===== config.mk =====
export PLATFORM = asap7
export DESIGN_NAME = hazard_control_unit
export DESIGN_NICKNAME = d
export VERILOG_FILES = /design/src/rtl/cpu_pkg.sv /design/src/rtl/hazard_control_unit_load_use_detector.sv /design/src/rtl/hazard_control_unit.sv
export SDC_FILE = /design/constraint.sdc
export NUM_CORES = 1
export LEC_CHECK = 0
export BUFFER_PORTS_ARGS = -buffer_cell BUFx2_ASAP7_75t_R
export CAP_MARGIN = 20
export CORE_ASPECT_RATIO = 0.75
export CORE_UTILIZATION = 45
export CORNER = TC
export DETAILED_ROUTE_END_ITERATION = 10
export PLACE_DENSITY = 0.71
export SLEW_MARGIN = 20
export SYNTH_ARGS = -nofsm -noshare
export SYNTH_HDL_FRONTEND = slang
export SYNTH_HIERARCHICAL = 1
export SYNTH_MINIMUM_KEEP_SIZE = 0
export SYNTH_SLANG_ARGS = --single-unit
export TNS_END_PERCENT = 5

===== constraint.sdc =====
# times in ps, capacitances in fF
create_clock -name clk -period 360 [get_ports clk]
set_clock_uncertainty 10 [all_clocks]
set_input_delay 0 -clock clk [delete_from_list [all_inputs] [get_ports clk]]
set_output_delay 0 -clock clk [all_outputs]
set_load 1 [all_outputs]

===== src/rtl/cpu_pkg.sv =====
// Shared definitions for the 4-stage CPU pipeline control path.
`default_nettype none

package cpu_pkg;

  localparam int REG_ADDR_W = 5;

  // Instruction word loaded into a pipeline register on a bubble or flush.
  localparam logic [31:0] NOP_INSTR = 32'h0000_0000;

  typedef enum logic {
    RUN      = 1'b0,
    MEM_WAIT = 1'b1
  } state_t;

endpackage

`default_nettype wire


===== src/rtl/hazard_control_unit_load_use_detector.sv =====
// Load-use hazard detection: a load in EX_MEM whose result an ID source needs.
`default_nettype none

module load_use_detector
  import cpu_pkg::*;
(
  input  logic [REG_ADDR_W-1:0] ID_rA,
  input  logic [REG_ADDR_W-1:0] ID_rB,
  input  logic                  ID_useA,
  input  logic                  ID_useB,
  input  logic [REG_ADDR_W-1:0] EX_MEM_rD,
  input  logic                  EX_MEM_wrEn,
  input  logic                  EX_MEM_load,
  output logic                  load_use
);

  logic match_a;
  logic match_b;

  assign match_a  = ID_useA & (ID_rA == EX_MEM_rD);
  assign match_b  = ID_useB & (ID_rB == EX_MEM_rD);
  // r0 is hardwired to zero, so a load targeting it never creates a hazard.
  assign load_use = EX_MEM_load & EX_MEM_wrEn & (EX_MEM_rD != '0) & (match_a | match_b);

endmodule

`default_nettype wire


===== src/rtl/hazard_control_unit.sv =====
// Pipeline sequencer: stage enables, bubbles, flushes, memory-wait freeze and
// timeout, plus a saturating stall-cycle counter.
`default_nettype none

module hazard_control_unit
  import cpu_pkg::*;
#(
  parameter int TIMEOUT_CYCLES = 256,
  parameter int CNT_W          = 16
) (
  input  logic                  clk,
  input  logic                  reset,
  input  logic [REG_ADDR_W-1:0] ID_rA,
  input  logic [REG_ADDR_W-1:0] ID_rB,
  input  logic                  ID_useA,
  input  logic                  ID_useB,
  input  logic                  ID_branch_taken,
  input  logic [REG_ADDR_W-1:0] EX_MEM_rD,
  input  logic                  EX_MEM_wrEn,
  input  logic                  EX_MEM_load,
  input  logic                  EX_MEM_memEn,
  input  logic                  mem_ack,
  output logic                  mem_req,
  output logic                  pc_wrEn,
  output logic                  pc_sel_branch,
  output logic                  IF_ID_wrEn,
  output logic                  IF_ID_flush,
  output logic                  ID_EX_MEM_wrEn,
  output logic                  ID_EX_MEM_bubble,
  output logic                  EX_MEM_WB_wrEn,
  output logic                  EX_MEM_WB_bubble,
  output logic                  mem_err,
  output logic [CNT_W-1:0]      stall_cnt
);

  localparam int WAIT_W = $clog2(TIMEOUT_CYCLES + 1);

  state_t              state;
  logic [WAIT_W-1:0]   wait_cnt;
  logic                load_use;
  logic                timeout;
  logic                freeze;

  load_use_detector u_load_use_detector (
    .ID_rA       (ID_rA),
    .ID_rB       (ID_rB),
    .ID_useA     (ID_useA),
    .ID_useB     (ID_useB),
    .EX_MEM_rD   (EX_MEM_rD),
    .EX_MEM_wrEn (EX_MEM_wrEn),
    .EX_MEM_load (EX_MEM_load),
    .load_use    (load_use)
  );

  assign timeout = (state == MEM_WAIT) & ~mem_ack & (wait_cnt == WAIT_W'(TIMEOUT_CYCLES));
  // A timeout releases the freeze exactly like an ack would.
  assign freeze  = (state == RUN)      ? (EX_MEM_memEn & ~mem_ack)
                                       : (~mem_ack & ~timeout);

  always_comb begin
    mem_req          = 1'b0;
    pc_wrEn          = 1'b1;
    pc_sel_branch    = 1'b0;
    IF_ID_wrEn       = 1'b1;
    IF_ID_flush      = 1'b0;
    ID_EX_MEM_wrEn   = 1'b1;
    ID_EX_MEM_bubble = 1'b0;
    EX_MEM_WB_wrEn   = 1'b1;
    EX_MEM_WB_bubble = 1'b0;
    if (reset) begin
      pc_wrEn          = 1'b0;
      IF_ID_wrEn       = 1'b0;
      IF_ID_flush      = 1'b1;
      ID_EX_MEM_wrEn   = 1'b0;
      ID_EX_MEM_bubble = 1'b1;
      EX_MEM_WB_wrEn   = 1'b0;
      EX_MEM_WB_bubble = 1'b1;
    end else begin
      mem_req = EX_MEM_memEn;
      if (freeze) begin
        pc_wrEn          = 1'b0;
        IF_ID_wrEn       = 1'b0;
        ID_EX_MEM_wrEn   = 1'b0;
        EX_MEM_WB_wrEn   = 1'b0;
        EX_MEM_WB_bubble = 1'b1;
      end else if (load_use) begin
        // A branch seen alongside the hazard re-resolves once the load has moved on.
        pc_wrEn          = 1'b0;
        IF_ID_wrEn       = 1'b0;
        ID_EX_MEM_bubble = 1'b1;
      end else if (ID_branch_taken) begin
        pc_sel_branch = 1'b1;
        IF_ID_flush   = 1'b1;
      end
    end
  end

  always_ff @(posedge clk) begin
    if (reset) begin
      state     <= RUN;
      wait_cnt  <= '0;
      mem_err   <= 1'b0;
      stall_cnt <= '0;
    end else begin
      if (!pc_wrEn && (stall_cnt != '1)) begin
        stall_cnt <= stall_cnt + CNT_W'(1);
      end
      case (state)
        RUN: begin
          if (EX_MEM_memEn && !mem_ack) begin
            state    <= MEM_WAIT;
            wait_cnt <= WAIT_W'(1);
          end
        end
        MEM_WAIT: begin
          if (mem_ack) begin
            state    <= RUN;
            wait_cnt <= '0;
          end else if (timeout) begin
            state    <= RUN;
            wait_cnt <= '0;
            mem_err  <= 1'b1;
          end else begin
            wait_cnt <= wait_cnt + WAIT_W'(1);
          end
        end
        default: begin
          state    <= RUN;
          wait_cnt <= '0;
        end
      endcase
    end
  end

endmodule

`default_nettype wire

Word-level counts from Yosys, hierarchy flattened
Index checks and enable logic that the tools add are counted.
{"block": "word_totals", "ram_bits": 0, "latchBits": 0, "memories": 0, "output_inout_bits": 26, "mem_bits_ro": 0, "register_bits": 27}
{"block": "op_classes", "mux": 25, "n_bitwise": 13, "n_lt_le_gt_ge": 0, "n_reduce_logical": 6, "shift": 0, "mul": 0, "div": 0, "add_sub_neg": 2, "n_eq_ne": 5}
{"operator": "$mux 9", "count": 3}
{"operator": "$mux 1", "count": 20}
{"operator": "$pmux 9 s2", "count": 1}
{"operator": "$add 16x1->16 const B", "count": 1}
{"operator": "$ne 16x16->1 const B", "count": 1}
{"operator": "$eq 5x5->1", "count": 2}
{"operator": "$add 9x1->9 const B", "count": 1}
{"operator": "$and 1x1->1", "count": 9}
{"operator": "$eq 9x9->1 const B", "count": 1}
{"operator": "$reduce_bool 5->1", "count": 1}
{"operator": "$not 1->1", "count": 3}
{"operator": "$reduce_and 3->1", "count": 1}
{"operator": "$logic_and 1x1->1", "count": 2}
{"operator": "$logic_not 1->1", "count": 2}
{"operator": "$ne 2x1->1 const B", "count": 1}
{"operator": "$pmux 1 s2", "count": 1}
{"operator": "$or 1x1->1", "count": 1}

Depth between registers and ports, before layout
Gate-level depths: netlist of the first run.
{"block": "logic_depth", "ltp_word": 10, "depth_mapped": 10}

Hierarchy
The synthesis of the first run kept the hierarchy.
{"module": "hazard_control_unit", "area_per_inst_um2": 20.252, "n_inst": 1, "seq_area_each_um2": 7.873, "cells_each": 163}
{"module": "load_use_detector", "area_per_inst_um2": 2.318, "n_inst": 1, "seq_area_each_um2": 0.000, "cells_each": 17}

Worst setup path before layout of the first run
No wires, ideal clock.
{"block": "synth_timing", "path_type": "reg-to-reg", "from": "register wait_cnt[0]", "to": "register stall_cnt[3]", "period_less_slack_ps": 293.6, "setup_time_ps": 6.8, "slack_ps": 66.4, "path_stages_with_launch": 10, "arrival_ps": 276.8, "path_buffers": 3, "cell_sequence": "DFFHQNx1 -> AND4x1 -> AND3x1 -> AO21x1 -> BUFx6f -> AO21x1 -> BUFx6f -> BUFx12f -> OAI21x1 -> OA211x2"}
{"block": "synth_between", "elab_chain_len": 9}
{"element": "start, declared", "line_no": "hazard_control_unit.sv:39", "rtl": "logic [WAIT_W-1:0] wait_cnt;"}
{"element": "start signal, assigned", "line_no": "hazard_control_unit.sv:124", "rtl": "wait_cnt <= wait_cnt + WAIT_W'(1);"}
{"element": "$eq 9x9->1", "line_no": "hazard_control_unit.sv:55", "rtl": "assign timeout = (state == MEM_WAIT) & ~mem_ack & (wait_cnt == WAIT_W'(TIMEOUT_CYCLES));"}
{"element": "$and 1x1->1", "line_no": "hazard_control_unit.sv:55"}
{"element": "$not 1->1", "line_no": "hazard_control_unit.sv:58", "rtl": ": (~mem_ack & ~timeout);"}
{"element": "$and 1x1->1", "line_no": "hazard_control_unit.sv:58"}
{"element": "$mux 1", "line_no": "hazard_control_unit.sv:57", "rtl": "assign freeze = (state == RUN) ? (EX_MEM_memEn & ~mem_ack)"}
{"element": "$mux 1", "line_no": "hazard_control_unit.sv:80", "rtl": "if (freeze) begin"}
{"element": "$mux 1", "line_no": "hazard_control_unit.sv:70", "rtl": "if (reset) begin"}
{"element": "$logic_not 1->1", "line_no": "hazard_control_unit.sv:105", "rtl": "if (!pc_wrEn && (stall_cnt != '1)) begin"}
{"element": "$logic_and 1x1->1", "line_no": "hazard_control_unit.sv:105"}
{"element": "end signal, assigned", "line_no": "hazard_control_unit.sv:106", "rtl": "stall_cnt <= stall_cnt + CNT_W'(1);"}
{"element": "end, declared", "line_no": "hazard_control_unit.sv:33", "rtl": "output logic [CNT_W-1:0] stall_cnt"}
No other way between the ends.
A chain may end at the register's enable or synchronous reset.

Worst setup path in the final report of the first run
{"block": "layout_timing", "from": "register stall_cnt[8]", "to": "register stall_cnt[4]"}
{"block": "layout_between", "elab_chain_len": 2}
{"element": "$ne 16x16->1", "line_no": "hazard_control_unit.sv:105"}
{"element": "$logic_and 1x1->1", "line_no": "hazard_control_unit.sv:105"}
No other way between the ends.

==> results of run 1 <==
==> per-stage QoR <==
stage	util (%)	instances
floorplan	-	180
global placement	55.6	268
detailed placement	55.6	268
CTS	58.5	282
global route	58.5	282
finish	58.5	282
==> worst max-delay path, cell delays in order, from the launching register on <==
cell and delay [ps]:
DFFHQNx1 76, OR4x1 50, OR4x1 47, NOR2x1 13, AO21x1 42, BUFx3 39
OAI21x1 10, OA211x2 37
==> area by class of cell <==
class	instances	area, sq um
Inverter	25	1.09
Clock buffer	4	0.656
Fill cell	274	20.0
Multi-Input combinational cell	119	12.6
Timing Repair Buffer	63	4.65
Sequential cell	27	7.87
Tap cell	44	1.28
==> cells in the final DEF, fill, tap and decap left out <==
master	count
BUFx3	4
AO22x1	1
OR5x2	1
OA21x2	3
BUFx2	62
INVx1	25
DFFHQNx1	27
AOI21x1	2
XOR2x2	1
AOI211x1	1
OR3x1	10
BUFx24	1
NAND2x1	7
XNOR2x2	12
NOR2x1	5
OR4x1	8
OA211x2	9
AND3x1	16
OAI21x1	15
OR2x2	9
XNOR2x1	1
AO21x1	6
AND4x1	4
AND2x2	8
==> flip-flops by register name (all words and copies together) (netlist names) <==
signal     cells
mem_err        1
stall_cnt     16
state          1
wait_cnt       9
==> per-layer routing <==
layer	global-route usage, %	vias to the layer above
M6	0	0
M2	14.7	878
M5	2.01	0
M4	4.24	23
M7	0	-
M3	11.6	94
M1	-	721
==> power by group <==
part           switching, mW  internal (mW)
combinational         0.0133         0.0173
clock                 0.0282         0.0361
sequential           0.00161         0.0899
total                 0.0431          0.143
==> Yosys cell counts (all sizes together) <==
cell    instances
DFFHQN         27
INV            25
AND3           16
OAI21          15
XNOR2          13
OR3            10
BUF             9
OA211           9
OR2             9
AND2            8
OR4             8
NAND2           7
AO21            6
NOR2            5
AND4            4
OA21            3
AOI21           2
AO22            1
AOI211          1
OR5             1
XOR2            1
==> what timing repair did <==
| item | in CTS | in global routing |
|---|---|---|
| endpoints found under the hold margin | 6 | 0 |
| endpoints found under the setup margin | 0 | 0 |
| hold buffers | 10 | 0 |
==> kinds of logic after synthesis <==
logic type,Yosys count,share of synthesized area [%]
compound gates,37,18.5
xor+xnor,14,10.0
buf+inv,34,9.30
flops,27,34.9
simple gates,68,27.3
==> worst min-delay path by stage <==
| stage | from | endpoint | depth (start not counted) |
|---|---|---|---|
| final | EX_MEM_memEn | wait_cnt[0] | 6 |
| after floorplan | mem_ack | mem_err | 2 |
| after global placement | reset | stall_cnt[15] | 2 |
| after CTS | EX_MEM_memEn | wait_cnt[0] | 6 |
| after detailed placement | reset | stall_cnt[15] | 2 |
| after global routing | EX_MEM_memEn | wait_cnt[0] | 6 |
==> results.txt, run 1 <==
HPWL Detailed = 336 um
Pins Over Slew Limit = 0
Syn Nets = 204
RSZ-0062 raised after global routing = false
Layout area overhead = 24.7%
Initial DRC count = 37
Max transition margin = 64.1%
CTS resizes = 0
Final Wtd Congestion = 0.511
Average size of a mapped cell = 0.125 sq um
Clock Latency Late Sink = 54 ps
DRT antenna net count = 0
CP Launch Type = flip-flop
Fmax = 3130 MHz
Tot Pwr = 0.186 mW
Share of cells above drive strength 1 = 46.2%
M3 wire len = 177 um
Synth area leaders = DFFHQNx1, XNOR2x2, OAI21x1
H-tree Lvls = 1
Ys Warns = 33
FF-to-FF End = stall_cnt[4]
CTS root buf = BUFx2
Worst-margin pin slew = 115 ps
Worst R2R Setup Slack = 40 ps
Worst hold margin = 6.07 ps
Power Density = 6620 mW/mm^2
Longest Clk Path Bufs = 2
Die Wd = 10.2 um
Syn Std Cell Area = 22.6 sq um
Synth Instances = 180
Post-place setup slack = 40.4 ps
Synth top area share = 34.9%
FF+latch count, synth = 27
Post-route cell area = 28.2 sq um
FF-to-FF Start = stall_cnt[8]
MaxCap Viol Count = 0
Max layer used = M5
Critical path peak fanout = 8
Worst Setup Slack, final = 40.4 ps
Clock Sink Count = 27
HP Class = in2reg
Crit path DAT = 370 ps
Top Ports = 50
Critical setup path kind = reg2reg
CP Capture Type = flip-flop
Antenna cells = 0
Core ar. = 48.1 sq um
Final worst path period share = 88.8%
First-pass GRT wire length = 700 um
Port Buffers = 49
Final Setup Violations = 0
Starting Density = 46.9%
Number of CTS-inserted buffers = 3
Setup bufs post-CTS = 0
Hold Fails Final Rpt = 0
Placed Area = 26.8 sq um
Nets = 263
Library cells used by synthesis = 25
Overflow after GRT = 0
Maximum vdd drop = 3.60 mV
M4 WL = 49 um
Clk slew on worst S/H paths = 50 ps
Crit path from = stall_cnt[8]
Global Route Usage Sum = 6.57%
Vias per cell = 6.09
CTS tree = done
Residual DRC = 0
Cell taking the most area after synthesis = DFFHQNx1
Setup TNS = 0 ps
FP Rows = 22
Final Critical Period = 320 ps
Die ar. = 82.8 sq um
Routed vias = 1716
Total Wirelength = 423 um
Length of routed wiring on M2 = 179 um
Die extent in y = 8.13 um
Largest net degree at the start of global routing = 19
Outcome = finished clean
Sequential share of the synthesized area = 34.9%
Crit path required time = 410 ps
Vias in the first global route = 1674
Total iterations of the first detailed-routing run = 3
Pleak = 26.6 nW
Reg2reg path depth = 7
Critical Path Sink = stall_cnt[4]
Drt wl/cell = 1.50 um
No activity file was read; power rests on OpenSTA's default activity.
==> inputs of run 2 (changes only) <==
Settings changed: SYNTH_HIERARCHICAL 1 to default, SYNTH_MINIMUM_KEEP_SIZE 0 to default.
==> run 2 against run 1 <==
Against the previous run:
- the flow now finishes with violations (setup timing)
- die area fell by 1.1%
- via count rose by 5.2%
- critical path depth rose by 1
- clock-buffer cell count did not move
- worst hold slack got worse by 1.8 ps
- worst setup slack got worse by 45 ps
- sequential power fell by 0.8%
- power fell by 11%
- sequential share of layout area fell by 0.88 points
- maximum frequency fell by 12%
- synthesized cell count rose by 2.2%
- critical path type unchanged
==> results.txt, run 2 <==
Synth top area share = 35.4% (+0.48 points)
Top-count cell post-synth = INVx1
Hold Fails Final Rpt = 0 (unchanged)
Core ar. = 47.8 sq um (-0.67%)
Largest net degree at the start of global routing = 17 (-2)
FF-to-FF End = stall_cnt[12]
Pins Over Slew Limit = 0 (unchanged)
Vias in the first global route = 1737 (+3.8%)
Final worst path period share = 101% (+12 points)
Routed vias = 1805 (+5.2%)
Adder-Cell Fraction of Synth Area = 0% (unchanged)
Max transition margin = 84.7% (+21 points)
CTS tree = done
Cell taking the most area after synthesis = DFFHQNx1
Commonest cells after routing, fill and taps aside = BUFx2, INVx1, DFFHQNx1
Syn Std Cell Area = 22.3 sq um (-1.4%)
Leading cell type in the layout, fill and taps excluded = BUFx2
Final Setup Violations = 5 (+5)
Global Route Usage Sum = 7.01% (+0.44 points)
Worst-margin pin slew = 48.8 ps (-66.1 ps)
Clock Latency Late Sink = 53 ps (about the same)
HP Class = in2reg
Fmax = 2740 MHz (-12%)
Die Wd = 10.1 um (-0.55%)
Synth Instances = 184 (+2.2%)
Worst Setup Slack, final = -4.31 ps (-44.7 ps)
Synth cell count leaders = INVx1, DFFHQNx1, AO21x1
Failing checks = setup timing
Share of cells above drive strength 1 = 46.5% (+0.27 points)
XOR/XNOR Fraction of Synth Area = 5.76% (-4.2 points)
Power Density = 5710 mW/mm^2 (-14%)
Total iterations of the first detailed-routing run = 3 (unchanged)
Crit-path slowest cell = DFFHQNx1
DRT antenna net count = 0 (unchanged)
M4 Track Usage GR = 4.04% (-0.20 points)
First-pass GRT wire length = 742 um (+6.0%)
Most flop-heavy register = stall_cnt
Top Family by Delay on Critical Path = simple AND/OR/NAND/NOR gates
Residual DRC = 0 (unchanged)
CTS root buf = BUFx2
Outcome = finished with violations
Port Buffers = 49 (unchanged)
H-tree Lvls = 1 (unchanged)
FF-to-FF Start = stall_cnt[1]
MaxCap Viol Count = 0 (unchanged)
Crit-path cells = OR4x2, OR4x2, OR5x1, OR3x1, OA22x2, BUFx3, AO21x1, OA211x2
Clock Sink Count = 27 (unchanged)
Nets = 281 (+6.8%)
Final Critical Period = 364 ps (+44.7 ps)
M4 WL = 56 um (+14%)
Sequential share of the synthesized area = 35.4% (+0.48 points)
Library cells used by synthesis = 30 (+20%)
Starting Density = 46.6% (-0.33 points)
Crit path depth = 8 (+1)
Critical path peak fanout = 6 (-2)
Largest family of logic cells by synthesized area = simple AND/OR/NAND/NOR gates
Crit path required time = 403 ps (-8 ps)
Reg2reg path depth = 8 (+1)
Drt wl/cell = 1.54 um (+2.4%)
Largest registers = stall_cnt (16), wait_cnt (9)
HPWL Detailed = 365 um (+8.6%)
Setup TNS = -12.6 ps (-12.6 ps)
Ys Warns = 1 (-97%)
Number of CTS-inserted buffers = 3 (unchanged)
Worst R2R Setup Slack = -4 ps (-45 ps)
Synth async-reset ratio = 0% (unchanged)
Maximum vdd drop = 2.28 mV (-37%)
FF+latch count, synth = 27 (unchanged)
Top Ports = 50 (unchanged)
FP Rows = 22 (unchanged)
Complex-gate fraction of the synthesized area = 21.1% (+2.6 points)
Longest Clk Path Bufs = 2 (unchanged)
Post-place setup slack = 2.80 ps (-37.6 ps)
CP bufs+invs = 1 (unchanged)
M3 track demand over resource = 12.4% (+0.82 points)
RSZ-0062 raised after global routing = true
Crit path from = stall_cnt[1]
Crit path DAT = 407 ps (+37 ps)
Initial DRC count = 31 (-16%)
Total Wirelength = 461 um (+9.0%)
Synth area leaders = DFFHQNx1, AO21x1, INVx1
Vias per cell = 6.02 (-1.1%)
Cell mode on critical path = OR4x2
Worst stage delay on the critical path = 63 ps (-12 ps)
Die ar. = 81.9 sq um (-1.1%)
Die extent in y = 8.09 um (-0.52%)
Layout area overhead = 30.6%
Critical setup path kind = reg2reg
Overflow after GRT = 0 (unchanged)
M3 wire len = 189 um (+6.8%)
Critical Path Sink = stall_cnt[12]
Antenna cells = 0 (unchanged)
Syn Nets = 208 (+2.0%)
CP Capture Type = flip-flop
Simple-gate share of the synthesized area = 29.1% (+1.8 points)
Average size of a mapped cell = 0.121 sq um (-3.5%)
Pleak = 27.6 nW (+3.8%)
Final Wtd Congestion = 0.519 (+1.7%)
CP Launch Type = flip-flop
Max FFs per register = 16 (unchanged)
Ys flop type = DFFHQNx1
Most Crowded Layer GR = M2
Clk slew on worst S/H paths = 47 ps (-3 ps)
Length of routed wiring on M2 = 198 um (+11%)
M2 Use GR = 16.1% (+1.4 points)
## run 2: kinds of logic after synthesis
logic type / Yosys count
compound gates: 42
flops: 27
simple gates: 70
xor+xnor: 8
buf+inv: 37
## run 2: area by class of cell
class | count | area, sq um
Clock buffer | 4 | 0.292
Fill cell | 290 | 18.7
Inverter | 31 | 1.39
Multi-Input combinational cell | 120 | 12.5
Sequential cell | 27 | 7.87
Tap cell | 44 | 1.28
Timing Repair Buffer | 74 | 5.76
## run 2: stage by stage
step	utilization (%)	instance area [sq um]	total power, mW	std cells	hold slack (ps)
floorplan	-	22.3	0.117	184	7.29
global placement	58.4	27.9	0.130	285	22.1
detailed placement	58.4	27.9	0.130	285	21.5
CTS	60.6	29.0	0.166	299	2.14
global route	60.8	29.1	0.170	300	2.52
finish	60.8	29.1	0.166	300	4.29
## run 2: how the worst min path moves through the flow
stage | slack [ps] | startpoint | cells past startpoint | to
floorplan | 7 | EX_MEM_memEn | 1 | mem_req
global placement | 22 | reset | 2 | wait_cnt[8]
detailed placement | 21 | reset | 2 | wait_cnt[8]
CTS | 2 | mem_ack | 5 | wait_cnt[1]
global route | 3 | mem_ack | 5 | wait_cnt[1]
finish | 4 | mem_ack | 5 | wait_cnt[1]
## run 2: routing by layer
metal	up-vias	share of wire, %
M7	-	0
M6	0	0
M5	0	3.5
M4	21	12
M3	103	41
M2	911	43
M1	770	-
## run 2: worst register-to-register path: stages (launching register included)
cell and delay [ps]:
DFFHQNx1 63, OR4x2 48, OR4x2 49, OR5x1 43, OR3x1 34, OA22x2 34
BUFx3 27, AO21x1 23, OA211x2 34
## run 2: repair_timing
action                                 4_1_cts  5_1_grt
hold buffers                                 8        0
setup endpoints to repair                    2       12
gates resized for setup                      0        2
endpoints found under the hold margin       11        0
pin swaps                                    1        0
setup buffers                                2        1
cloned                                       0        0
## run 2: power by group
group          switching [mW]  leakage (nW)  internal, mW
registers            0.000892          5.93        0.0899
logic                  0.0169          21.4        0.0203
clock network          0.0266         0.273        0.0114
==> inputs of run 3 (changes only) <==
Settings changed: TNS_END_PERCENT 5 to 1.
Clock period 360 ps to 380 ps, I/O delays scaled along.
==> run 3 against run 2 <==
Against the previous run:
- final area fell by 1.9%
- highest routed layer unchanged
- via count rose by 2.3%
- combinational power fell by 12%
- worst setup slack improved by 13 ps
- sequential share of layout area rose by 0.53 points
- maximum frequency fell by 1.8%
- clock power fell by 7.6%
- die area did not move
- the run now ends clean
==> results.txt, run 3 (synthesis gave the netlist of run 2 again) <==
Post-place setup slack = -4.53 ps (-7.33 ps)
M4 Track Usage GR = 4.04% (unchanged)
Longest Clk Path Bufs = 2 (unchanged)
Outcome = finished clean
Leading cell type in the layout, fill and taps excluded = BUFx2
M2 Use GR = 16.8% (+0.73 points)
Critical Path Sink = stall_cnt[0]
FF-to-FF End = stall_cnt[0]
Share of cells above drive strength 1 = 44.8% (-1.7 points)
RSZ-0062 raised after global routing = false
Largest registers = stall_cnt (16), wait_cnt (9)
H-tree Lvls = 1 (unchanged)
Worst R2R Setup Slack = 9 ps (+13 ps)
Die Wd = 10.1 um (unchanged)
Vias per cell = 6.28 (+4.4%)
Number of CTS-inserted buffers = 3 (unchanged)
Worst Setup Slack, final = 9.07 ps (+13.4 ps)
CP Launch Type = flip-flop
Global Route Usage Sum = 6.96% (-0.053 points)
Final Setup Violations = 0 (-5)
CTS tree = done
Inst Count DP = 280 (-1.8%)
Final Wtd Congestion = 0.519 (about the same)
Most flop-heavy register = stall_cnt
Worst hold margin = 4.79 ps (+0.493 ps)
Setup bufs post-CTS = 0 (-2)
Critical path peak fanout = 6 (unchanged)
Clock Sink Count = 27 (unchanged)
Commonest cells after routing, fill and taps aside = BUFx2, INVx1, DFFHQNx1
Register area = 7.87 sq um (unchanged)
FF-to-FF Start = stall_cnt[2]
HPWL Detailed = 354 um (-3.1%)
Top Ports = 50 (unchanged)
Die ar. = 81.9 sq um (unchanged)
Hold Path Depth = 5 (unchanged)
Core Util, Final = 59.7% (-1.2 points)
Drt wl/cell = 1.55 um (+0.71%)
First-pass GRT wire length = 736 um (-0.81%)
Port Buffers = 49 (unchanged)
Most Crowded Layer GR = M2
Total Wirelength = 455 um (-1.3%)
Worst-margin pin slew = 58.0 ps (+9.19 ps)
Starting Density = 46.6% (unchanged)
Layout area overhead = 28.1%
Nets = 275 (-2.1%)
CP Capture Type = flip-flop
Fmax = 2700 MHz (-1.8%)
Final non-filler cell total = 294 (-2.0%)
Tot Pwr = 0.154 mW (-7.1%)
Vias in the first global route = 1662 (-4.3%)
Multi-input gate area = 12.8 sq um (+2.2%)
Final worst path period share = 97.6% (-3.6 points)
Hold Fails Final Rpt = 0 (unchanged)
HP Class = in2reg
Setup TNS = 0 ps (+12.6 ps)
Total iterations of the first detailed-routing run = 4 (+1)
Overflow after GRT = 0 (unchanged)
Power Density = 5410 mW/mm^2 (-5.3%)
MaxCap Viol Count = 0 (unchanged)
Reg2reg path depth = 7 (-1)
Maximum vdd drop = 2.42 mV (+6.4%)
Pleak = 26.4 nW (-4.4%)
Largest net degree at the start of global routing = 17 (unchanged)
Placed Area = 27.4 sq um (-2.0%)
Initial DRC count = 20 (-35%)
Max transition margin = 81.9% (-2.9 points)
Die extent in y = 8.09 um (unchanged)
Routed vias = 1847 (+2.3%)
Fillers = 270 (-6.9%)
Core ar. = 47.8 sq um (unchanged)
Final Critical Period = 371 ps (+6.62 ps)
DRT antenna net count = 0 (unchanged)
Crit path DAT = 402 ps (-5 ps)
Critical setup path kind = reg2reg
Antenna cells = 0 (unchanged)
Crit path required time = 411 ps (+8 ps)
CTS root buf = BUFx2
Residual DRC = 0 (unchanged)
Clock Latency Late Sink = 51 ps (-2 ps)
Clk slew on worst S/H paths = 44 ps (-3 ps)
M3 track demand over resource = 11.9% (-0.46 points)
FP Rows = 22 (unchanged)
Max FFs per register = 16 (unchanged)
Post-route cell area = 28.5 sq um (-1.9%)
Crit path from = stall_cnt[2]
Pins Over Slew Limit = 0 (unchanged)
[run 3: cell types whose count changed in the layout (fill, tap and decap cells not counted)]
cell	previous run	this run
INVx3	1	0
AO21x2	1	0
BUFx6f	2	0
OA22x2	1	3
AO21x1	15	16
BUFx3	15	9
INVx2	0	1
[run 3: layout make-up]
class | instances | area share (%)
inverter | 31 | 4.81
multi-input combinational | 122 | 44.7
timing repair buffer | 66 | 17.3
clock buffer | 4 | 1.02
sequential | 27 | 27.6
tap | 44 | 4.50
[run 3: worst max-delay path, stage by stage (launching register included)]
cell and delay (ps):
DFFHQNx1 62, OR4x2 49, OR4x2 51, OR5x1 44, OR3x1 43, OA22x2 46, XNOR2x2 34, AND2x2 19
[run 3: worst min-delay path by stage]
stage | startpoint | end | slack (ps)
finish | mem_ack | wait_cnt[1] | 5
detailed placement | reset | wait_cnt[8] | 23
global route | mem_ack | wait_cnt[1] | 6
CTS | mem_ack | wait_cnt[1] | 3
floorplan | EX_MEM_memEn | mem_req | 7
global placement | reset | wait_cnt[8] | 22
[run 3: metal layers]
metal | share of wire, % | wire length [um]
M2 | 43 | 196
M3 | 40 | 181
M4 | 14 | 65
M5 | 2.4 | 11
M6 | 0 | 0
M7 | 0 | 0
[run 3: timing repair]
| item | in CTS | in global routing |
|---|---|---|
| pin swaps | 1 | 1 |
| gates resized for setup | 0 | 0 |
| endpoints found under the setup margin | 11 | 9 |
| hold buffers | 8 | 0 |
| gates cloned | 1 | 1 |
| hold endpoints to repair | 11 | 0 |
[run 3: report_power, final]
group	switching, mW	leakage (nW)	total, mW	internal, mW
combinational	0.0152	20.2	0.0327	0.0174
sequential	0.00120	5.93	0.0864	0.0852
clock	0.0243	0.273	0.0351	0.0108
total	0.0407	26.4	0.154	0.113
